**config.mk**
```make
export PLATFORM = ihp-sg13g2
export DESIGN_NAME = booth_request_scheduler
export DESIGN_NICKNAME = d
export VERILOG_FILES = /design/src/rtl/booth_request_scheduler.sv
export SDC_FILE = /design/constraint.sdc
export NUM_CORES = 1
export LEC_CHECK = 0
export ABC_AREA = 0
export BUFFER_PORTS_ARGS = -buffer_cell sg13g2_buf_4
export CAP_MARGIN = 10
export CORE_UTILIZATION = 35
export DETAILED_ROUTE_END_ITERATION = 6
export SETUP_SLACK_MARGIN = 0.5
export SYNTH_ARGS = -nofsm -noshare
export SYNTH_HDL_FRONTEND = slang
export SYNTH_SLANG_ARGS = --single-unit
```
**constraint.sdc**
```tcl
create_clock -name gated_clk -period 4.4 [get_ports gated_clk]
set_input_delay 0.88 -clock gated_clk [delete_from_list [all_inputs] [get_ports gated_clk]]
set_output_delay 0.88 -clock gated_clk [all_outputs]
set_load 0.01 [all_outputs]
```
**src/rtl/booth_request_scheduler.sv**
```systemverilog
// Request scheduler in front of the Booth multiplier: queues operand pairs,
// issues them one at a time, bounds the wait for completion, returns tagged results.
module booth_request_scheduler #(
    parameter int unsigned DEPTH   = 4,
    parameter int unsigned MIN_LAT = 11,
    parameter int unsigned TIMEOUT = 32
) (
    input  logic                       gated_clk,
    input  logic                       reset,
    input  logic                       req_valid,
    output logic                       req_ready,
    input  logic [7:0]                 req_a,
    input  logic [7:0]                 req_b,
    input  logic [1:0]                 req_mode,
    output logic                       mul_start,
    output logic [7:0]                 mul_multiplicand,
    output logic [7:0]                 mul_multiplier,
    output logic [1:0]                 mul_power_mode,
    input  logic                       mul_done,
    input  logic [15:0]                mul_product,
    input  logic [7:0]                 mul_power,
    output logic                       rsp_valid,
    input  logic                       rsp_ready,
    output logic [15:0]                rsp_product,
    output logic [7:0]                 rsp_power,
    output logic [3:0]                 rsp_tag,
    output logic                       rsp_err,
    output logic [$clog2(DEPTH):0]     fifo_level,
    output logic                       busy
);

    localparam int unsigned AW = $clog2(DEPTH);
    localparam int unsigned LW = AW + 1;
    localparam int unsigned CW = $clog2(TIMEOUT + 1);

    typedef struct packed {
        logic [7:0] a;
        logic [7:0] b;
        logic [1:0] mode;
    } req_t;

    typedef enum logic [1:0] {
        IDLE  = 2'd0,
        ISSUE = 2'd1,
        WAIT  = 2'd2,
        RESP  = 2'd3
    } state_t;

    state_t          state_q, state_d;
    req_t            mem_q [DEPTH];
    req_t            head;
    logic [AW-1:0]   wr_ptr_q, rd_ptr_q;
    logic [LW-1:0]   level_q, level_d;
    logic [3:0]      tag_q, tag_d;
    logic [CW-1:0]   cnt_q, cnt_d;
    logic            push, pop, accept;

    logic            mul_start_q, mul_start_d;
    logic [7:0]      mul_a_q, mul_a_d;
    logic [7:0]      mul_b_q, mul_b_d;
    logic [1:0]      mul_mode_q, mul_mode_d;
    logic            rsp_valid_q, rsp_valid_d;
    logic [15:0]     rsp_product_q, rsp_product_d;
    logic [7:0]      rsp_power_q, rsp_power_d;
    logic [3:0]      rsp_tag_q, rsp_tag_d;
    logic            rsp_err_q, rsp_err_d;

    // Ready is forced low while reset is held so every output reads 0 in reset.
    assign req_ready = !reset && (level_q < LW'(DEPTH));
    assign push      = req_valid && req_ready;
    assign head      = mem_q[rd_ptr_q];
    assign level_d   = level_q + LW'(push) - LW'(pop);
    assign accept    = (cnt_q >= CW'(MIN_LAT)) && mul_done;

    always_ff @(posedge gated_clk) begin
        if (push) begin
            mem_q[wr_ptr_q] <= {req_a, req_b, req_mode};
        end
    end

    // Next-state and registered-output logic; ISSUE is the only state that pops.
    always_comb begin
        state_d       = state_q;
        cnt_d         = cnt_q;
        tag_d         = tag_q;
        pop           = 1'b0;
        mul_start_d   = 1'b0;
        mul_a_d       = mul_a_q;
        mul_b_d       = mul_b_q;
        mul_mode_d    = mul_mode_q;
        rsp_valid_d   = rsp_valid_q;
        rsp_product_d = rsp_product_q;
        rsp_power_d   = rsp_power_q;
        rsp_tag_d     = rsp_tag_q;
        rsp_err_d     = rsp_err_q;
        case (state_q)
            IDLE: begin
                if (level_q != '0) begin
                    state_d = ISSUE;
                end
            end
            ISSUE: begin
                pop         = 1'b1;
                mul_a_d     = head.a;
                mul_b_d     = head.b;
                mul_mode_d  = head.mode;
                mul_start_d = 1'b1;
                cnt_d       = '0;
                state_d     = WAIT;
            end
            WAIT: begin
                if (cnt_q < CW'(TIMEOUT)) begin
                    cnt_d = cnt_q + CW'(1);
                end
                // Acceptance is checked first so it wins over a coincident timeout.
                if (accept) begin
                    rsp_valid_d   = 1'b1;
                    rsp_product_d = mul_product;
                    rsp_power_d   = mul_power;
                    rsp_tag_d     = tag_q;
                    rsp_err_d     = 1'b0;
                    state_d       = RESP;
                end else if (cnt_q >= CW'(TIMEOUT)) begin
                    rsp_valid_d   = 1'b1;
                    rsp_product_d = '0;
                    rsp_power_d   = '0;
                    rsp_tag_d     = tag_q;
                    rsp_err_d     = 1'b1;
                    state_d       = RESP;
                end
            end
            RESP: begin
                if (rsp_ready) begin
                    rsp_valid_d = 1'b0;
                    tag_d       = tag_q + 4'd1;
                    state_d     = IDLE;
                end
            end
            default: begin
                state_d = IDLE;
            end
        endcase
    end

    always_ff @(posedge gated_clk or posedge reset) begin
        if (reset) begin
            state_q       <= IDLE;
            wr_ptr_q      <= '0;
            rd_ptr_q      <= '0;
            level_q       <= '0;
            tag_q         <= '0;
            cnt_q         <= '0;
            mul_start_q   <= 1'b0;
            mul_a_q       <= '0;
            mul_b_q       <= '0;
            mul_mode_q    <= '0;
            rsp_valid_q   <= 1'b0;
            rsp_product_q <= '0;
            rsp_power_q   <= '0;
            rsp_tag_q     <= '0;
            rsp_err_q     <= 1'b0;
        end else begin
            state_q       <= state_d;
            if (push) begin
                wr_ptr_q <= wr_ptr_q + AW'(1);
            end
            if (pop) begin
                rd_ptr_q <= rd_ptr_q + AW'(1);
            end
            level_q       <= level_d;
            tag_q         <= tag_d;
            cnt_q         <= cnt_d;
            mul_start_q   <= mul_start_d;
            mul_a_q       <= mul_a_d;
            mul_b_q       <= mul_b_d;
            mul_mode_q    <= mul_mode_d;
            rsp_valid_q   <= rsp_valid_d;
            rsp_product_q <= rsp_product_d;
            rsp_power_q   <= rsp_power_d;
            rsp_tag_q     <= rsp_tag_d;
            rsp_err_q     <= rsp_err_d;
        end
    end

    assign mul_start        = mul_start_q;
    assign mul_multiplicand = mul_a_q;
    assign mul_multiplier   = mul_b_q;
    assign mul_power_mode   = mul_mode_q;
    assign rsp_valid        = rsp_valid_q;
    assign rsp_product      = rsp_product_q;
    assign rsp_power        = rsp_power_q;
    assign rsp_tag          = rsp_tag_q;
    assign rsp_err          = rsp_err_q;
    assign fifo_level       = level_q;
    assign busy             = (level_q != '0) || (state_q != IDLE);

endmodule

```
==> flow_metrics.tcl, run 1 <==
set metrics [dict create \
    worst_ep_arrival_time_ns 1.20 \
    maxCapViolCount 0 \
    p_seq_share_pct 50.5 \
    syn_area_per_cell_um2 25.2 \
    drv_fanout 1 \
    seq_area_frac_synth_pct 61.3 \
    cp_max_fo 5 \
    worstHoldPathCells 1 \
    io_buffers 100 \
    power.internal_mw 4.40 \
    vias_per_cell 5.81 \
    dp_hpwl_mm 15.1 \
    status "finished with violations" \
    p_switching_mw 1.17 \
    die_width_um 214 \
    top_layer "Metal4" \
    gp_congestion 0.475 \
    taps 0 \
    fin_crit_sh_pct 47.2 \
    reg2reg_from "cnt_q[0]" \
    comb_power_share_pct 21.8 \
    clkSlewWorstSetupHoldPaths_ns 0.02 \
    violations "max-fanout violations" \
    place_inst 623 \
    slew_violations 0 \
    fin_skew_ns 0.00381 \
    vias 3973 \
    wl_metal2_mm 10.7 \
    ctsHoldBuffers 0 \
    final_hold_viol_count 0 \
    clock.fmax_mhz 482 \
    whs_ns 0.284 \
    metal4_length_um 317 \
    ff2ff_setup_slack_ns 2.67 \
    synth_seq_cells 140 \
    p_clk_share_pct 27.7 \
    worst_ep_required_time_ns 3.52 \
    switching_share_pct 21.0 \
    grt_pass1_vias 4320 \
    leakagePower_nw 1150 \
    relSlewSlack_pct 77.3 \
    endpoint_kind "primary output" \
    r2r_cells 7 \
    nets 721 \
    hp-class "reg2reg" \
    antenna_found_initial 0 \
    synthesis.area_um2 11200 \
    ys_types 33 \
    ys_top_cells_by_area "dfrbpq_1 61%, mux2_1 14%, mux4_1 6.1%, o21ai_1 4.9%, buf_8 1.5%" \
    max-clock-path-buffers 3 \
    clock_latency_ns 0.37 \
    worstMarginPinSlew_ns 0.569 \
    yosysTopAreaCellShare_pct 61.3 \
    fp.dieArea_um2 45700 \
    root_buffer "buf_8" \
    setup_violations 0 \
    yosys.area.top_type "dfrbpq_1" \
    drt_iter0_drc 161 \
    cts_setup_buffers 0 \
    route.detailed.drc 0 \
    synth_flop_cell "dfrbpq_1" \
    grt_max_degree 17 \
    power_density_nw_per_um2 383 \
    vdd_drop_max_uv 3700 \
    cts_tree "done" \
    cts_sinks 140 \
    startpoint_type "input pin" \
    cts_resized 0 \
    core-area_um2 31000 \
    grt_overflow_total 0 \
    syn2layout_area_growth_pct 30.0 \
    htreeDepth 5 \
    initial_core_util_pct 36.1 \
    totalNegativeSetupSlack_ns 0 \
    numCtsBuffers 49 \
    io_pins 101 \
    grt_usage_pct 6.06 \
    wl_metal3_mm 9.23 \
    synth_cells 445 \
    diodes 0 \
    path_class "in2out" \
    drt_first_pass_iters 4 \
    rows 46 \
    holdCritStartpoint "tag_q[3]" \
    whs_endpoint "tag_q[3]" \
    ant_nets 0 \
    rsz0062_at_grt "no" \
    r2r_end "rsp_power[2]" \
    fp.dieH_um 214 \
    final_cells 684 \
    utilization_pct 46.9 \
    synth_most_common_cell "dfrbpq_1" \
    drive_gt1_share_pct 23.5 \
    grt_pass1_wl_mm 31.1 \
    yosys_warnings 1 \
    wl_per_cell_um 29.5 \
    synth_common_cells "140 x dfrbpq_1, 88 x mux2_1, 60 x o21ai_1" \
    finalCriticalPeriod_ns 2.08 \
    finalWirelength_mm 20.2 \
]
==> layout make-up <==
type / count / area (µm²)
multi-input combinational: 243 / 3710
sequential: 140 / 6860
timing repair buffer: 139 / 1730
inverter: 29 / 158
fill: 1715 / 16500
tie: 72 / 523
clock buffer: 49 / 1500
clock inverter: 12 / 65.3
==> sequential cells by signal, summed over array words and instances, names as in the netlist <==
register	count
mul_multiplicand	8
rsp_product	16
mul_power_mode	2
wr_ptr_q	2
cnt_q	6
mem_q	72
rsp_valid	1
mul_multiplier	8
fifo_level	3
tag_q	4
state_q	2
rsp_tag	4
rd_ptr_q	2
rsp_power	8
rsp_err	1
mul_start	1
==> cells by family after synthesis <==
family	after synthesis	synth area share (%)
multiplexers	114	21.8
other	1	0.0648
buffers and inverters	61	5.56
XOR/XNOR	11	1.43
AND/OR/NAND/NOR	47	3.96
flip-flops	140	61.3
AO/OA/AOI/OAI	71	5.90
==> cell usage in the layout, fill, tap and decap left out, types with 4 or more instances in the layout <==
master and instances:
a21oi_1 7, and2_1 6, buf_1 39, buf_16 16, buf_4 100, buf_8 33
dfrbpq_1 140, inv_1 41, mux2_1 88, mux2_2 8, mux4_1 18, nand2_1 8
nand2b_1 5, nand3_1 5, nand4_1 4, nor3_1 4, o21ai_1 60, tiehi 72
xnor2_1 8
==> critical path, stage by stage <==
cell,delay [ns]
buf_4,0.07
nor2_2,0.11
buf_4,0.14
==> power by group through the flow <==
stage	combinational, mW	sequential [mW]	clock, mW
2_1_floorplan	0.805	2.76	0
3_3_place_gp	1.20	2.81	0
3_5_place_dp	1.23	2.83	0
4_1_cts	1.23	2.82	1.56
5_1_grt	1.32	2.87	1.63
6_report	1.21	2.81	1.54
==> worst max-delay path by stage <==
stage          startpoint  cells past startpoint           to
2_1_floorplan       reset                      1     cnt_q[0]
3_3_place_gp        reset                      6  mem_q[3][8]
3_5_place_dp        reset                      6  mem_q[3][8]
4_1_cts             reset                      3    req_ready
5_1_grt             reset                      3    req_ready
6_report            reset                      3    req_ready
==> layer usage <==
| layer | vias up | GRT usage [%] |
|---|---|---|
| Metal4 | 0 | 0.145 |
| Metal1 | 2100 | - |
| Metal3 | 58 | 9.89 |
| Metal2 | 1815 | 14.7 |
| Metal5 | - | 0 |
==> metrics by stage <==
stage               setup WS [ns]  area (µm²)  power [mW]
global placement             2.08       13000        4.01
finish                       2.32       14500        5.56
global route                 2.30       14500        5.82
floorplan                    2.12       11700        3.57
detailed placement           2.02       13000        4.05
CTS                          2.32       14500        5.61
(Power assumes the default switching activity.)
==> run 2, diff against run 1 <==
- clock period: 4.4 -> 2 ns (I/O delays scaled with it)
==> run 2 against run 1 <==
  * The run still ends with max-fanout violations unresolved
  * Final cell count grew 1.6%
  * Critical path type is now reg2out
  * Sequential cell count unchanged
  * Final area increased by 0.81%
  * Register-to-register slack worse by 2.1 ns
  * First-iteration DRC count shrank 5.6%
  * Highest routed layer unchanged
  * Critical endpoint is now busy
==> flow_metrics.tcl, run 2 (synthesis gave the netlist of run 1 again) <==
set metrics [dict create \
    status "finished with violations" \
    violations "max-fanout violations" \
    rows 46 \
    cts_sinks 140 \
    slew_violations 0 \
    io_pins 101 \
    startpoint_type "flip-flop" \
    slowest_delay_ns 0.22 \
    crit_chain "or2_1, or4_1, buf_4" \
    worst-path-buf-inv 1 \
    die_width_um 214 \
    drv_fanout 1 \
    finalCriticalPeriod_ns 1.40 \
    clock_latency_ns 0.37 \
    cts_tree "done" \
    clock.fmax_mhz 713 \
    grt_pass1_vias 4508 \
    final_cell_mix "140 x dfrbpq_1, 102 x buf_4, 88 x mux2_1" \
    power.internal_mw 9.68 \
    crit_family "simple AND/OR/NAND/NOR gates" \
    io_buffers 100 \
    whs_endpoint "rsp_product[15]" \
    worst_ep_required_time_ns 1.60 \
    drt_iter0_drc 152 \
    vdd_drop_max_uv 6960 \
    relSlewSlack_pct 79.3 \
    largest-register "mem_q" \
    final_hold_viol_count 0 \
    worst_ep_arrival_time_ns 1.00 \
    grt_overflow_total 0 \
    route.detailed.drc 0 \
    cts_resized 0 \
    grt_usage_pct 6.10 \
    antenna_found_initial 0 \
    syn2layout_area_growth_pct 31.0 \
    drt_first_pass_iters 4 \
    fp.dieH_um 214 \
    finalWirelength_mm 20.2 \
    comb_power_share_pct 22.0 \
    core-area_um2 31000 \
    totalNegativeSetupSlack_ns 0 \
    cp_slowest_cell "dfrbpq_1" \
    switching_share_pct 21.1 \
    grt_max_degree 17 \
    vias_per_cell 5.77 \
    drive_gt1_share_pct 24.2 \
    numCtsBuffers 49 \
    fp.dieArea_um2 45700 \
    endpoint_kind "primary output" \
    p_switching_mw 2.59 \
    power.total_mw 12.3 \
    power_density_nw_per_um2 837 \
    diodes 0 \
    crit_cells 3 \
    max-clock-path-buffers 3 \
    final_common_cell "dfrbpq_1" \
    nets 732 \
    wl_per_cell_um 29.1 \
    cp_max_fo 4 \
    hp-class "in2reg" \
    rsz0062_at_grt "no" \
    taps 0 \
    htreeDepth 5 \
    ctsHoldBuffers 0 \
    initial_core_util_pct 36.1 \
    leakagePower_nw 1150 \
    worstMarginPinSlew_ns 0.520 \
    path_class "reg2out" \
    fin_skew_ns 0.00672 \
    vias 4012 \
    setup_violations 0 \
    p_seq_share_pct 50.2 \
    dp_hpwl_mm 15.0 \
    utilization_pct 47.2 \
    worstHoldPathCells 3 \
    reg2reg_from "fifo_level[2]" \
    ant_nets 0 \
    grt_pass1_wl_mm 31.7 \
    holdCritStartpoint "mul_product[15]" \
    p_clk_share_pct 27.7 \
    clkSlewWorstSetupHoldPaths_ns 0.03 \
    gp_congestion 0.472 \
    fin_crit_sh_pct 70.1 \
    r2r_end "mem_q[2][4]" \
    final_cells 695 \
    ff2ff_setup_slack_ns 0.62 \
    largest_reg_flops 72 \
    maxCapViolCount 0 \
    place_inst 629 \
    root_buffer "buf_8" \
    r2r_cells 4 \
]
==> run 2: timing repair <==
| action | in CTS | in global routing |
|---|---|---|
| setup buffers | 0 | 5 |
| hold endpoints to repair | 0 | 0 |
| endpoints found under the setup margin | 0 | 8 |
==> run 2: power groups by stage <==
stage	Sequential [mW]	Combinational, mW	Clock (mW)
after floorplan	6.07	1.77	0
after global placement	6.17	2.68	0
after detailed placement	6.21	2.72	0
after CTS	6.19	2.74	3.44
after global routing	6.30	2.94	3.58
final	6.17	2.70	3.41
==> run 2: per-stage QoR <==
stage	hold WS [ns]	instance area [µm²]	setup WS, ns
floorplan	0.260	11700	0.800
global placement	0.276	13000	0.424
detailed placement	0.289	13000	0.405
CTS	0.181	14600	0.586
global route	0.187	14700	0.523
finish	0.210	14700	0.597
==> run 2: worst max-delay path by stage <==
| stage | startpoint | endpoint | slack [ns] |
|---|---|---|---|
| 5_1_grt | fifo_level[2] | mem_q[2][14] | 0.52 |
| 6_report | fifo_level[1] | busy | 0.60 |
| 4_1_cts | fifo_level[1] | busy | 0.59 |
| 3_3_place_gp | reset | mem_q[0][11] | 0.42 |
| 2_1_floorplan | reset | cnt_q[0] | 0.80 |
| 3_5_place_dp | reset | mem_q[0][13] | 0.40 |
==> run 2: metal layers <==
layer	track usage (%)	up-vias	routed length, µm
Metal1	-	2122	-
Metal2	14.9	1854	10800
Metal3	10.0	36	9290
Metal4	0	0	199
Metal5	0	-	0
==> run 2: layout make-up <==
| cell class | count | area [µm²] |
|---|---|---|
| repair buffers | 150 | 1850 |
| multi-input cells | 243 | 3710 |
| inverters | 29 | 160 |
| clock inverters | 12 | 65.3 |
| clock buffers | 49 | 1500 |
| tie cells | 72 | 523 |
| flip-flops and latches | 140 | 6860 |
| fillers | 1721 | 16400 |
==> run 2: worst min-delay path: stages <==
cell	delay (ns)
buf_4	0.06
inv_1	0.03
o21ai_1	0.05
==> run 3, diff against run 2 <==
- clock period: 2 -> 1.3 ns (I/O delays scaled with it)
==> run 3 against run 2 <==
  * The flow still finishes with violations (max-fanout violations)
  * Register-to-register slack worse by 0.47 ns
  * Die area unchanged
  * Global-route usage up 0.59 points
  * Utilization up 6.1 points
  * Clock power up 54%
  * Critical path depth unchanged
  * Combinational power up 120%
  * Final cell count up 14%
  * Sequential share of layout area down 4.8 points
  * Via count up 9.0%
  * Wire length up 11%
  * Clock skew about the same
  * Largest cell class unchanged
  * Highest routed layer unchanged
==> flow_metrics.tcl, run 3 (synthesis gave the netlist of run 1 again) <==
set metrics [dict create \
    status "finished with violations" \
    violations "max-fanout violations" \
    syn2layout_area_growth_pct 48.0 \
    fin_crit_sh_pct 94.8 \
    power.total_mw 21.0 \
    root_buffer "buf_8" \
    fp.dieH_um 214 \
    worst_ep_arrival_time_ns 0.97 \
    grt_overflow_total 0 \
    worst_ep_required_time_ns 1.04 \
    hp-class "in2reg" \
    placed_area_um2 13200 \
    fin_area_um2 16600 \
    seqCellArea_um2 6960 \
    startpoint_type "flip-flop" \
    core-area_um2 31000 \
    grt_pass1_vias 4757 \
    antenna_found_initial 0 \
    finalWirelength_mm 22.4 \
    initial_core_util_pct 36.1 \
    drive_gt1_share_pct 37.1 \
    taps 0 \
    clkSlewWorstSetupHoldPaths_ns 0.02 \
    drt_first_pass_iters 4 \
    numCtsBuffers 49 \
    relSlewSlack_pct 89.2 \
    grt_pass1_wl_mm 34.6 \
    dp_hpwl_mm 15.3 \
    vias 4372 \
    htreeDepth 5 \
    fp.dieArea_um2 45700 \
    nets 832 \
    slew_violations 0 \
    fillers 1536 \
    io_pins 101 \
    place_inst 638 \
    dp_slack_ns 0.108 \
    max-clock-path-buffers 3 \
    io_buffers 100 \
    rows 46 \
    largest_reg_flops 72 \
    final_hold_viol_count 0 \
    clock.fmax_mhz 811 \
    maxCapViolCount 0 \
    path_class "reg2out" \
    wl_per_cell_um 28.2 \
    rsz0062_at_grt "yes" \
    cp_max_fo 2 \
    cts_tree "done" \
    drt_iter0_drc 169 \
    vdd_drop_max_uv 13800 \
    multi_input_area_um2 3740 \
    ctsHoldBuffers 0 \
    endpoint_kind "primary output" \
    route.detailed.drc 0 \
    gp_congestion 0.472 \
    power_density_nw_per_um2 1270 \
    fin_ws_ns 0.0671 \
    leakagePower_nw 1090 \
    final_cell_mix "107 x buf_8, 88 x mux2_1, 85 x buf_1" \
    largest-register "mem_q" \
    worstMarginPinSlew_ns 0.271 \
    setup_violations 0 \
    clock_latency_ns 0.37 \
    ant_nets 0 \
    cts_sinks 140 \
    final_common_cell "buf_8" \
    vias_per_cell 5.50 \
    final_cells 795 \
    grt_usage_pct 6.69 \
    grt_max_degree 17 \
    fin_skew_ns 0.00714 \
    drv_fanout 1 \
    finalCriticalPeriod_ns 1.23 \
    diodes 0 \
    die_width_um 214 \
]
==> run 3: metrics by stage <==
step / hold WS (ns) / setup TNS, ns / util [%]
3_3_place_gp: 0.272 / 0 / 42.4
3_5_place_dp: 0.276 / 0 / 42.4
5_1_grt: 0.0308 / -0.00324 / 53.4
6_report: 0.0668 / 0 / 53.4
4_1_cts: 0.0365 / 0 / 52.2
2_1_floorplan: 0.260 / 0 / -
==> run 3: final timing paths <==
kind / depth (start not counted) / start / slack, ns / end
hold reg to reg: 1 / tag_q[3] / 0.28 / tag_q[3]
min in group asynchronous: 2 / reset / 0.13 / rd_ptr_q[1]
setup / recovery: 3 / fifo_level[0] / 0.07 / busy
max in group asynchronous: 4 / reset / 0.72 / rsp_product[0]
setup reg to reg: 7 / fifo_level[2] / 0.15 / mem_q[1][5]
hold / removal: 3 / mul_power[6] / 0.07 / rsp_power[6]
==> run 3: layout make-up <==
| type | instances | area share [%] |
|---|---|---|
| clock inverter | 12 | 0.394 |
| multi-input combinational | 243 | 22.6 |
| inverter | 29 | 1.03 |
| clock buffer | 49 | 9.08 |
| sequential | 140 | 42.0 |
| tie | 72 | 3.15 |
| timing repair buffer | 250 | 21.7 |
==> run 3: what timing repair did <==
item,CTS,global route
setup buffers,67,29
resized for setup,175,27
pin swaps,8,6
endpoints found under the setup margin,187,194
==> run 3: where the power goes <==
part	internal, mW	total, mW	switching, mW
logic	4.07	6.03	1.96
registers	8.79	9.71	0.917
clock network	3.67	5.25	1.58
==> run 3: layer usage <==
layer   track usage (%)  wire (µm)  vias up
Metal2             16.5      12300     1982
Metal1                -          -     2322
Metal3             10.6       9790       68
Metal4            0.203        329        0
Metal5                0          0        -
==> run 3: worst max-delay path: stages (launching register included) <==
cell and delay [ns]:
dfrbpq_2 0.18, or2_1 0.11, or4_1 0.21, buf_8 0.10
